### src/rtl/led_pattern_gen.sv
`default_nettype none
// =============================================================================
// led_pattern_gen : PMOD LED pattern generator with prescaler, four display
//                   modes (binary up/down, Gray up, bounce) and step control.
// Revision 1.0
// =============================================================================
module led_pattern_gen #(
   parameter int WIDTH = 4,
   parameter int DIV   = 25_000_000
) (
   input  logic             clk,
   input  logic             rst,
   input  logic             enable,
   input  logic             step,
   input  logic             clear,
   input  logic [1:0]       mode,
   output logic [WIDTH-1:0] leds,
   output logic             tick
);

   localparam int PRE_W = (DIV > 1) ? $clog2(DIV) : 1;
   localparam int POS_W = (WIDTH > 1) ? $clog2(WIDTH) : 1;

   localparam logic [PRE_W-1:0] C_PRE_LAST    = PRE_W'(DIV - 1);
   localparam logic [POS_W-1:0] C_POS_LAST    = POS_W'(WIDTH - 1);
   localparam logic [1:0]       C_MODE_UP     = 2'd0;
   localparam logic [1:0]       C_MODE_DOWN   = 2'd1;
   localparam logic [1:0]       C_MODE_GRAY   = 2'd2;
   localparam logic [1:0]       C_MODE_BOUNCE = 2'd3;

   logic [PRE_W-1:0] pre_q,  pre_d;
   logic [WIDTH-1:0] cnt_q,  cnt_d;
   logic [POS_W-1:0] pos_q,  pos_d;
   logic             dir_q,  dir_d;
   logic [1:0]       mode_q, mode_d;
   logic [WIDTH-1:0] leds_q, leds_d;
   logic             tick_q, tick_d;
   logic             advance;

   assign leds = leds_q;
   assign tick = tick_q;

   always_comb begin
      pre_d   = pre_q;
      cnt_d   = cnt_q;
      pos_d   = pos_q;
      dir_d   = dir_q;
      mode_d  = mode_q;
      leds_d  = leds_q;
      tick_d  = 1'b0;
      advance = 1'b0;

      if (clear) begin
         pre_d  = '0;
         cnt_d  = '0;
         pos_d  = '0;
         dir_d  = 1'b0;
         mode_d = mode;
         leds_d = '0;
      end else begin
         if (enable) begin
            if (pre_q == C_PRE_LAST) begin
               pre_d   = '0;
               advance = 1'b1;
            end else begin
               pre_d = pre_q + PRE_W'(1);
            end
         end else if (step) begin
            advance = 1'b1;
         end

         if (advance) begin
            tick_d = 1'b1;
            mode_d = mode;
            case (mode)
               C_MODE_UP: begin
                  cnt_d  = cnt_q + WIDTH'(1);
                  leds_d = cnt_d;
               end
               C_MODE_DOWN: begin
                  cnt_d  = cnt_q - WIDTH'(1);
                  leds_d = cnt_d;
               end
               C_MODE_GRAY: begin
                  cnt_d  = cnt_q + WIDTH'(1);
                  leds_d = cnt_d ^ (cnt_d >> 1);
               end
               default: begin
                  // Bounce: entering restarts at LED 0; the count register is left frozen.
                  if (mode_q != C_MODE_BOUNCE) begin
                     pos_d = '0;
                     dir_d = 1'b0;
                  end else if (WIDTH > 1) begin
                     if (!dir_q) begin
                        if (pos_q == C_POS_LAST) begin
                           dir_d = 1'b1;
                           pos_d = pos_q - POS_W'(1);
                        end else begin
                           pos_d = pos_q + POS_W'(1);
                        end
                     end else begin
                        if (pos_q == '0) begin
                           dir_d = 1'b0;
                           pos_d = pos_q + POS_W'(1);
                        end else begin
                           pos_d = pos_q - POS_W'(1);
                        end
                     end
                  end
                  leds_d = WIDTH'(1) << pos_d;
               end
            endcase
         end
      end
   end

   always_ff @(posedge clk or negedge rst) begin
      if (!rst) begin
         pre_q  <= '0;
         cnt_q  <= '0;
         pos_q  <= '0;
         dir_q  <= 1'b0;
         mode_q <= 2'd0;
         leds_q <= '0;
         tick_q <= 1'b0;
      end else begin
         pre_q  <= pre_d;
         cnt_q  <= cnt_d;
         pos_q  <= pos_d;
         dir_q  <= dir_d;
         mode_q <= mode_d;
         leds_q <= leds_d;
         tick_q <= tick_d;
      end
   end

endmodule
`default_nettype wire

### config.mk
export PLATFORM = asap7
export DESIGN_NAME = led_pattern_gen
export DESIGN_NICKNAME = d
export VERILOG_FILES = /design/src/rtl/led_pattern_gen.sv
export SDC_FILE = /design/constraint.sdc
export NUM_CORES = 1
export LEC_CHECK = 0
export BUFFER_PORTS_ARGS = -buffer_cell BUFx2_ASAP7_75t_R
export CELL_PAD_IN_SITES_DETAIL_PLACEMENT = 1
export CELL_PAD_IN_SITES_GLOBAL_PLACEMENT = 1
export CORE_MARGIN = 1
export CORE_UTILIZATION = 48
export CORNER = BC
export CTS_CLUSTER_SIZE = 24
export DETAILED_ROUTE_END_ITERATION = 6
export PLACE_DENSITY = 0.85
export SYNTH_ARGS = -nofsm -noshare
export SYNTH_HDL_FRONTEND = slang
export SYNTH_SLANG_ARGS = --single-unit
### constraint.sdc
# times in ps, capacitances in fF
create_clock -name clk -period 340 [get_ports clk]
set_clock_uncertainty 20 [all_clocks]
set_input_delay 68 -clock clk [delete_from_list [all_inputs] [get_ports clk]]
set_output_delay 68 -clock clk [all_outputs]
set_load 0.5 [all_outputs]
==> flow_summary.html, run 1 <==
<table>
<tr><th>Metric</th><th>Value</th></tr>
<tr><th colspan="2">Die</th></tr>
<tr><td>Chip Height</td><td>10.5 um</td></tr>
<tr><td>I/O pin count</td><td>12</td></tr>
<tr><td>Die area</td><td>110 um^2</td></tr>
<tr><td>Initial cell density of the core</td><td>0.491</td></tr>
<tr><td>Std-Cell Rows</td><td>31</td></tr>
<tr><td>Die Width</td><td>10.5 um</td></tr>
<tr><td>Std-Cell Core Area</td><td>70.5 um^2</td></tr>
<tr><th colspan="2">Final layout</th></tr>
<tr><td>Layout cell share with drive strength beyond 1</td><td>0.266</td></tr>
<tr><td>Filler Cells Inserted</td><td>514</td></tr>
<tr><td>Number of antenna cells inserted</td><td>0</td></tr>
<tr><td>Area added between synthesis and finish</td><td>12.8%</td></tr>
<tr><td>Final Non-Filler Cells</td><td>355</td></tr>
<tr><td>Number of nets in the layout</td><td>299</td></tr>
<tr><td>Most frequent cells in the layout</td><td>DFFASRHQNx1_ASAP7_75t_R (39), TIEHIx1_ASAP7_75t_R (39), INVx1_ASAP7_75t_R (26)</td></tr>
<tr><th colspan="2">STA</th></tr>
<tr><td>Sum Neg Setup Slack</td><td>0 ps</td></tr>
<tr><td>Final hold viol count</td><td>0</td></tr>
<tr><td>Relative max-transition margin</td><td>0.612</td></tr>
<tr><td>Worst Tran Pin Value</td><td>124 ps</td></tr>
<tr><td>Max-slew violation count</td><td>0</td></tr>
<tr><td>FMAX</td><td>3740 MHz</td></tr>
<tr><td>Post-layout minimum cycle time</td><td>268 ps</td></tr>
<tr><td>Portion of the clock cycle consumed by the worst path in the final layout</td><td>0.787</td></tr>
<tr><td>Setup repair after global routing missed its margin</td><td>no</td></tr>
<tr><td>Finish-stage setup viols</td><td>0</td></tr>
<tr><th colspan="2">Route</th></tr>
<tr><td>Final WL</td><td>594 um</td></tr>
<tr><td>Routed vias</td><td>2280</td></tr>
<tr><td>Antenna-violating nets left</td><td>0</td></tr>
<tr><td>Average routed wire per standard cell</td><td>1.67 um</td></tr>
<tr><td>DRT iter0 DRCs</td><td>13</td></tr>
<tr><td>Final routed DRC violation total</td><td>0</td></tr>
<tr><td>Vias per inst</td><td>6.42</td></tr>
<tr><td>First-pass iteration count of the detailed router</td><td>2</td></tr>
<tr><th colspan="2">Yosys</th></tr>
<tr><td>Yosys warns</td><td>1</td></tr>
<tr><td>Sequential cell area fraction in the yosys report</td><td>0.427</td></tr>
<tr><td>Library cells used by synthesis</td><td>36</td></tr>
<tr><td>Average cell area after synthesis</td><td>0.143 um^2</td></tr>
<tr><td>Post-synthesis sequential element count</td><td>39</td></tr>
<tr><td>Leading post-synthesis cells by cell area</td><td>DFFASRHQNx1_ASAP7_75t_R (43%), OR3x1_ASAP7_75t_R (5.3%), AND2x2_ASAP7_75t_R (4.5%), XOR2x2_ASAP7_75t_R (4.2%), AND3x1_ASAP7_75t_R (3.5%)</td></tr>
<tr><td>Cell taking the most area after synthesis</td><td>DFFASRHQNx1_ASAP7_75t_R</td></tr>
<tr><td>Proportion of netlist area held by the largest area contributor</td><td>0.427</td></tr>
<tr><td>Synth Cell Area</td><td>34.6 um^2</td></tr>
<tr><td>Post-synthesis cell count</td><td>243</td></tr>
<tr><th colspan="2">CTS</th></tr>
<tr><td>TritonCTS clock tree</td><td>built</td></tr>
<tr><td>CTS Buffer Depth</td><td>2</td></tr>
<tr><td>Clock latency on the worst-skew pair</td><td>39 ps</td></tr>
<tr><td>H-Tree Depth</td><td>2</td></tr>
<tr><td>CTS sink count</td><td>39</td></tr>
<tr><td>Resized cells post-CTS</td><td>0</td></tr>
<tr><td>Worst-path clk slew</td><td>26 ps</td></tr>
<tr><td>Number of post-CTS setup repair buffers</td><td>0</td></tr>
<tr><td>Post-cts hold buffer count</td><td>0</td></tr>
<tr><td>Num CTS Buffers</td><td>5</td></tr>
<tr><td>Library cell used as clock root buffer</td><td>BUFx2_ASAP7_75t_R</td></tr>
<tr><th colspan="2">Placed design</th></tr>
<tr><td>Final Wtd Congestion</td><td>0.560</td></tr>
<tr><td>Cells after DPL</td><td>347</td></tr>
<tr><td>HPWL after DPL</td><td>463 um</td></tr>
<tr><td>Port buffer count</td><td>11</td></tr>
<tr><th colspan="2">Power and ir drop</th></tr>
<tr><td>Post-route total power</td><td>0.261 mW</td></tr>
<tr><td>Static Leak</td><td>18.1 nW</td></tr>
<tr><td>Largest vdd supply drop</td><td>1.59 mV</td></tr>
<tr><td>Areal power density over the cells</td><td>6690 mW/mm^2</td></tr>
<tr><th colspan="2">Global route</th></tr>
<tr><td>Grt total ovfl</td><td>0</td></tr>
<tr><td>Top Usage Layer GRT</td><td>M2</td></tr>
<tr><td>Global routing usage summed across all routing layers</td><td>0.0712</td></tr>
<tr><td>Routing usage on M2</td><td>0.164</td></tr>
<tr><td>Largest net degree at the start of global routing</td><td>40</td></tr>
<tr><td>GR Util M3</td><td>0.146</td></tr>
<tr><td>First-pass GRT wire length</td><td>1.03 mm</td></tr>
<tr><td>M4 demand-to-capacity share in global routing</td><td>0.0191</td></tr>
<tr><td>Vias in the first global route</td><td>2290</td></tr>
<tr><th colspan="2">Critical path</th></tr>
<tr><td>Type of the setup path with the least slack</td><td>reg2reg</td></tr>
<tr><td>Maximum fanout along the worst path</td><td>7</td></tr>
<tr><td>Category of the worst setup path launch point</td><td>flip-flop</td></tr>
<tr><td>WP data required</td><td>347 ps</td></tr>
<tr><td>Kind of capture point of the worst setup path</td><td>flip-flop</td></tr>
<tr><td>Arrival time of the worst setup path</td><td>274 ps</td></tr>
<tr><th colspan="2">Min path</th></tr>
<tr><td>Class of the most critical hold timing path</td><td>reg2reg</td></tr>
<tr><th colspan="2">Outcome</th></tr>
<tr><td>Result of the run</td><td>finished clean</td></tr>
<tr><th colspan="2">Flow run</th></tr>
<tr><td>Maximum Capacitance Violations</td><td>0</td></tr>
</table>
[cell type report]
cell class / instances / area, um^2 / share of cell area
tap: 62 / 1.81 / 0.0463
sequential: 39 / 14.8 / 0.378
inverter: 28 / 1.27 / 0.0325
multi-input combinational: 167 / 17.9 / 0.458
clock buffer: 8 / 0.744 / 0.0190
timing repair buffer: 12 / 0.889 / 0.0228
tie: 39 / 1.71 / 0.0436
[metal layers]
metal | vias up | wire length (um)
M2 | 1280 | 240
M4 | 14 | 40
M3 | 91 | 299
M5 | 0 | 14
M7 | - | 0
M1 | 895 | -
M6 | 0 | 0
[Yosys cell counts (all sizes together)]
cell type  instances
TIEHI              1
NAND2             15
AND5               3
AOI211             2
BUF                8
OR4                7
AND4               5
INV               28
OA211              2
AOI21              1
XNOR2              8
OR2               13
NOR3               2
AND2              18
OAI21              5
OR5                4
AND3              14
AO32               4
NOR2              11
XOR2               9
OAI22              4
AO221              5
DFFASRHQN         39
AO22               2
AO21               9
OR3               22
MAJ                2
[where the power goes]
group,total [mW],switching [mW],internal (mW)
clock,0.101,0.0541,0.0471
combinational,0.0488,0.0282,0.0206
sequential,0.111,0.00638,0.105
total,0.261,0.0886,0.173
[worst max-delay path, cell delays in order (launching register included)]
cell	delay [ps]
DFFASRHQNx1_ASAP7_75t_R	60
OR5x1_ASAP7_75t_R	43
OR4x1_ASAP7_75t_R	39
OR3x1_ASAP7_75t_R	30
OR3x1_ASAP7_75t_R	24
XOR2x2_ASAP7_75t_R	25
AND2x2_ASAP7_75t_R	14
[cells by family after synthesis]
family	Yosys count	share of synthesized area
AO/OA/AOI/OAI	34	0.119
AND/OR/NAND/NOR	114	0.311
other	1	0.00126
XOR/XNOR	17	0.0791
flip-flops	39	0.427
adder cells (fa/ha/maj)	2	0.00758
buffers and inverters	36	0.0556
[stage by stage]
step | hold WS [ps] | utilization | setup slack [ps] | instance area, um^2
detailed placement | 19.3 | 0.544 | 70.6 | 38.3
CTS | 19.4 | 0.554 | 74.5 | 39.1
global route | 21.5 | 0.554 | 68.5 | 39.1
finish | 19.3 | 0.554 | 72.5 | 39.1
global placement | 18.8 | 0.544 | 72.3 | 38.3
floorplan | 17.2 | - | 79.0 | 36.3
[path summary, 6_finish.rpt]
kind	start	end	slack [ps]	depth (start not counted)
min	leds[2]	leds[2]	19	1
min in group asynchronous	rst	pre_q[23]	27	1
max reg2reg	pre_q[6]	pre_q[23]	72	6
min reg2reg	leds[2]	leds[2]	19	1
max	pre_q[6]	pre_q[23]	72	6
max in group asynchronous	rst	pre_q[5]	244	1
[sequential cells by signal (all words and copies together), names as in the netlist]
signal / cells
dir_q: 1
mode_q: 2
pos_q: 2
tick: 1
leds: 4
cnt_q: 4
pre_q: 25
(Power assumes the default switching activity.)
==> inputs of run 2 (changes only) <==
==> constraint.sdc (replaced) <==
# times in ps, capacitances in fF
create_clock -name clk -period 260 [get_ports clk]
set_clock_uncertainty 20 [all_clocks]
set_input_delay 52 -clock clk [delete_from_list [all_inputs] [get_ports clk]]
set_output_delay 52 -clock clk [all_outputs]
set_load 0.5 [all_outputs]
==> run 2 against run 1 <==
Compared with the run above: sequential power is 31% higher; wire length grew 7.9%; utilization increased by 1.9 points; worst hold slack got worse by 8.6 ps; via count is 6.4% higher; register-to-register slack lost 65 ps; critical path type unchanged; largest power group is now the clock network.
==> flow_summary.html, run 2 (same netlist as run 1, synthesis figures left out) <==
<table>
<tr><th>Metric</th><th>Value</th></tr>
<tr><th colspan="2">Placed design</th></tr>
<tr><td>Final Wtd Congestion</td><td>0.580 (+3.6%)</td></tr>
<tr><td>Instance area after placement</td><td>39.6 um^2 (+3.2%)</td></tr>
<tr><td>HPWL after DPL</td><td>501 um (+8.3%)</td></tr>
<tr><td>Port buffer count</td><td>11 (unchanged)</td></tr>
<tr><th colspan="2">Critical path</th></tr>
<tr><td>Kind of capture point of the worst setup path</td><td>flip-flop</td></tr>
<tr><td>R2R Path End</td><td>pre_q[19]</td></tr>
<tr><td>Stages on worst setup path</td><td>6 (unchanged)</td></tr>
<tr><td>WP data required</td><td>267 ps (-80 ps)</td></tr>
<tr><td>Worst reg-to-reg path cell count</td><td>6 (unchanged)</td></tr>
<tr><td>Critical Path Source</td><td>pre_q[2]</td></tr>
<tr><td>Type of the setup path with the least slack</td><td>reg2reg</td></tr>
<tr><td>Cell type group with the largest total delay on the critical path</td><td>simple AND/OR/NAND/NOR gates</td></tr>
<tr><td>Maximum fanout along the worst path</td><td>7 (unchanged)</td></tr>
<tr><td>Max stage delay cell, worst path</td><td>DFFASRHQNx1_ASAP7_75t_R</td></tr>
<tr><td>RR Startpoint</td><td>pre_q[2]</td></tr>
<tr><td>Category of the worst setup path launch point</td><td>flip-flop</td></tr>
<tr><td>Arrival time of the worst setup path</td><td>259 ps (-16 ps)</td></tr>
<tr><td>Cells traversed along the worst timing path</td><td>OR4x2 &gt; OR3x2 &gt; OR2x2 &gt; OR4x1 &gt; XOR2x2 &gt; AND2x2</td></tr>
<tr><td>Register-to-register setup slack</td><td>8 ps (-65 ps)</td></tr>
<tr><td>Critical Path Max Stage Delay</td><td>51 ps (-9 ps)</td></tr>
<tr><td>Buffer and inverter count on the worst path</td><td>0 (unchanged)</td></tr>
<tr><td>Endpoint of the most critical setup path</td><td>pre_q[19]</td></tr>
<tr><th colspan="2">CTS</th></tr>
<tr><td>TritonCTS clock tree</td><td>built</td></tr>
<tr><td>Resized cells post-CTS</td><td>0 (unchanged)</td></tr>
<tr><td>CTS Buffer Depth</td><td>2 (unchanged)</td></tr>
<tr><td>Post-cts hold buffer count</td><td>0 (unchanged)</td></tr>
<tr><td>Clock latency on the worst-skew pair</td><td>39 ps (about the same)</td></tr>
<tr><td>CTS sink count</td><td>39 (unchanged)</td></tr>
<tr><td>H-Tree Depth</td><td>2 (unchanged)</td></tr>
<tr><td>Library cell used as clock root buffer</td><td>BUFx2_ASAP7_75t_R</td></tr>
<tr><td>Num CTS Buffers</td><td>5 (unchanged)</td></tr>
<tr><td>Worst-path clk slew</td><td>27 ps (about the same)</td></tr>
<tr><td>Number of post-CTS setup repair buffers</td><td>0 (unchanged)</td></tr>
<tr><th colspan="2">Route</th></tr>
<tr><td>Average routed wire per standard cell</td><td>1.74 um (+3.8%)</td></tr>
<tr><td>Routed vias</td><td>2425 (+6.4%)</td></tr>
<tr><td>Total routed wire length on the M2 layer</td><td>261 um (+8.8%)</td></tr>
<tr><td>Final WL</td><td>641 um (+7.9%)</td></tr>
<tr><td>Final routed DRC violation total</td><td>0 (unchanged)</td></tr>
<tr><td>DRT iter0 DRCs</td><td>79 (+66)</td></tr>
<tr><td>Antenna-violating nets left</td><td>0 (unchanged)</td></tr>
<tr><td>First-pass iteration count of the detailed router</td><td>4 (+2)</td></tr>
<tr><td>Amount of wire on M4 after detailed routing</td><td>33 um (-18%)</td></tr>
<tr><td>Vias per inst</td><td>6.57 (+2.3%)</td></tr>
<tr><td>M3 Wirelength</td><td>331 um (+11%)</td></tr>
<tr><th colspan="2">Global route</th></tr>
<tr><td>Vias in the first global route</td><td>2313 (+1.0%)</td></tr>
<tr><td>Largest net degree at the start of global routing</td><td>40 (unchanged)</td></tr>
<tr><td>Grt total ovfl</td><td>0 (unchanged)</td></tr>
<tr><td>First-pass GRT wire length</td><td>1.10 mm (+6.6%)</td></tr>
<tr><td>Global routing usage summed across all routing layers</td><td>0.0764 (+0.00516)</td></tr>
<tr><th colspan="2">Power and ir drop</th></tr>
<tr><td>Static Leak</td><td>20.0 nW (+11%)</td></tr>
<tr><td>Logic pwr share</td><td>0.189 (+0.002)</td></tr>
<tr><td>Post-route total power</td><td>0.361 mW (+38%)</td></tr>
<tr><td>Switching share of power</td><td>0.341 (+0.00195)</td></tr>
<tr><td>Areal power density over the cells</td><td>8930 mW/mm^2 (+34%)</td></tr>
<tr><td>Net switching power</td><td>0.123 mW (+39%)</td></tr>
<tr><td>Largest vdd supply drop</td><td>2.74 mV (+73%)</td></tr>
<tr><td>Cell Int Power</td><td>0.238 mW (+38%)</td></tr>
<tr><td>Power share of the clock group</td><td>0.409 (+0.022)</td></tr>
<tr><td>Sequential fraction of design power</td><td>0.402 (-0.024)</td></tr>
<tr><th colspan="2">Final layout</th></tr>
<tr><td>Most frequent cells in the layout</td><td>DFFASRHQNx1_ASAP7_75t_R (39), TIEHIx1_ASAP7_75t_R (39), INVx1_ASAP7_75t_R (26)</td></tr>
<tr><td>Number of nets in the layout</td><td>313 (+4.7%)</td></tr>
<tr><td>Max FFs per register</td><td>25 (unchanged)</td></tr>
<tr><td>Area of all placed cells without fillers</td><td>40.4 um^2 (+3.4%)</td></tr>
<tr><td>Number of antenna cells inserted</td><td>0 (unchanged)</td></tr>
<tr><td>Area added between synthesis and finish</td><td>16.7%</td></tr>
<tr><td>Top reg by flops</td><td>pre_q</td></tr>
<tr><td>Layout cell share with drive strength beyond 1</td><td>0.300 (+0.0335)</td></tr>
<tr><th colspan="2">Die</th></tr>
<tr><td>Std-Cell Rows</td><td>31 (unchanged)</td></tr>
<tr><td>Std-Cell Core Area</td><td>70.5 um^2 (unchanged)</td></tr>
<tr><td>Initial cell density of the core</td><td>0.491 (unchanged)</td></tr>
<tr><td>I/O pin count</td><td>12 (unchanged)</td></tr>
<tr><td>Die area</td><td>110 um^2 (unchanged)</td></tr>
<tr><td>Chip Height</td><td>10.5 um (unchanged)</td></tr>
<tr><td>Die Width</td><td>10.5 um (unchanged)</td></tr>
<tr><th colspan="2">STA</th></tr>
<tr><td>Post-layout minimum cycle time</td><td>252 ps (-15.4 ps)</td></tr>
<tr><td>Relative max-transition margin</td><td>0.605 (-0.00729)</td></tr>
<tr><td>Max-slew violation count</td><td>0 (unchanged)</td></tr>
<tr><td>Worst Tran Pin Value</td><td>127 ps (+2.33 ps)</td></tr>
<tr><td>Sum Neg Setup Slack</td><td>0 ps (unchanged)</td></tr>
<tr><td>Final hold viol count</td><td>0 (unchanged)</td></tr>
<tr><td>Finish-stage setup viols</td><td>0 (unchanged)</td></tr>
<tr><td>Setup repair after global routing missed its margin</td><td>no</td></tr>
<tr><td>FMAX</td><td>3970 MHz (+6.1%)</td></tr>
<tr><td>Portion of the clock cycle consumed by the worst path in the final layout</td><td>0.969 (+0.183)</td></tr>
<tr><th colspan="2">Outcome</th></tr>
<tr><td>Result of the run</td><td>finished clean</td></tr>
<tr><th colspan="2">Flow run</th></tr>
<tr><td>Maximum Capacitance Violations</td><td>0 (unchanged)</td></tr>
<tr><th colspan="2">Min path</th></tr>
<tr><td>Class of the most critical hold timing path</td><td>in2reg</td></tr>
</table>
## run 2: changes by cell type in the layout (fill, tap and decap cells not counted), sizes merged
cell / delta
INV: +1
BUF: +13
## run 2: worst min-delay path by stage
stage / startpoint / endpoint / slack (ps) / depth (start not counted)
after detailed placement: leds[2] / leds[2] / 19 / 1
after global routing: mode[1] / mode_q[1] / 9 / 2
final: mode[1] / mode_q[1] / 11 / 2
after floorplan: rst / cnt_q[0] / 15 / 0
after global placement: leds[2] / leds[2] / 19 / 1
after CTS: mode[1] / mode_q[1] / 10 / 2
## run 2: area by class of cell
type | instances | area, um^2
clock buffer | 7 | 0.773
sequential | 39 | 14.8
fill | 511 | 30.1
timing repair buffer | 26 | 2.11
inverter | 28 | 1.27
clock inverter | 1 | 0.0729
multi-input combinational | 167 | 17.9
tie | 39 | 1.71
tap | 62 | 1.81
## run 2: worst reg2reg max path: stages (launching register included)
cell and delay, ps:
DFFASRHQNx1_ASAP7_75t_R 51, OR4x2_ASAP7_75t_R 44, OR3x2_ASAP7_75t_R 33, OR2x2_ASAP7_75t_R 22, OR4x1_ASAP7_75t_R 30, XOR2x2_ASAP7_75t_R 26, AND2x2_ASAP7_75t_R 14
## run 2: routing by layer
layer | global-route usage | share of wire
M5 | 0.0237 | 0.023
M4 | 0.0129 | 0.051
M6 | 0 | 0
M3 | 0.156 | 0.52
M7 | 0 | 0
M2 | 0.179 | 0.41
## run 2: per-stage QoR
step | worst slack (ps) | std cells | hold WS (ps) | util
after global routing | 1.48 | 369 | 8.89 | 0.573
after CTS | 8.42 | 369 | 9.71 | 0.573
after detailed placement | 13.3 | 361 | 18.9 | 0.561
final | 7.94 | 369 | 10.7 | 0.573
after floorplan | 9.88 | 281 | 15.1 | -
after global placement | 15.9 | 361 | 18.9 | 0.561
## run 2: power groups by stage
stage / clock (mW) / combinational (mW) / sequential (mW)
after floorplan: 0 / 0.0559 / 0.147
after detailed placement: 0 / 0.0682 / 0.150
after global placement: 0 / 0.0671 / 0.149
after CTS: 0.149 / 0.0683 / 0.145
final: 0.148 / 0.0683 / 0.145
after global routing: 0.156 / 0.0722 / 0.146
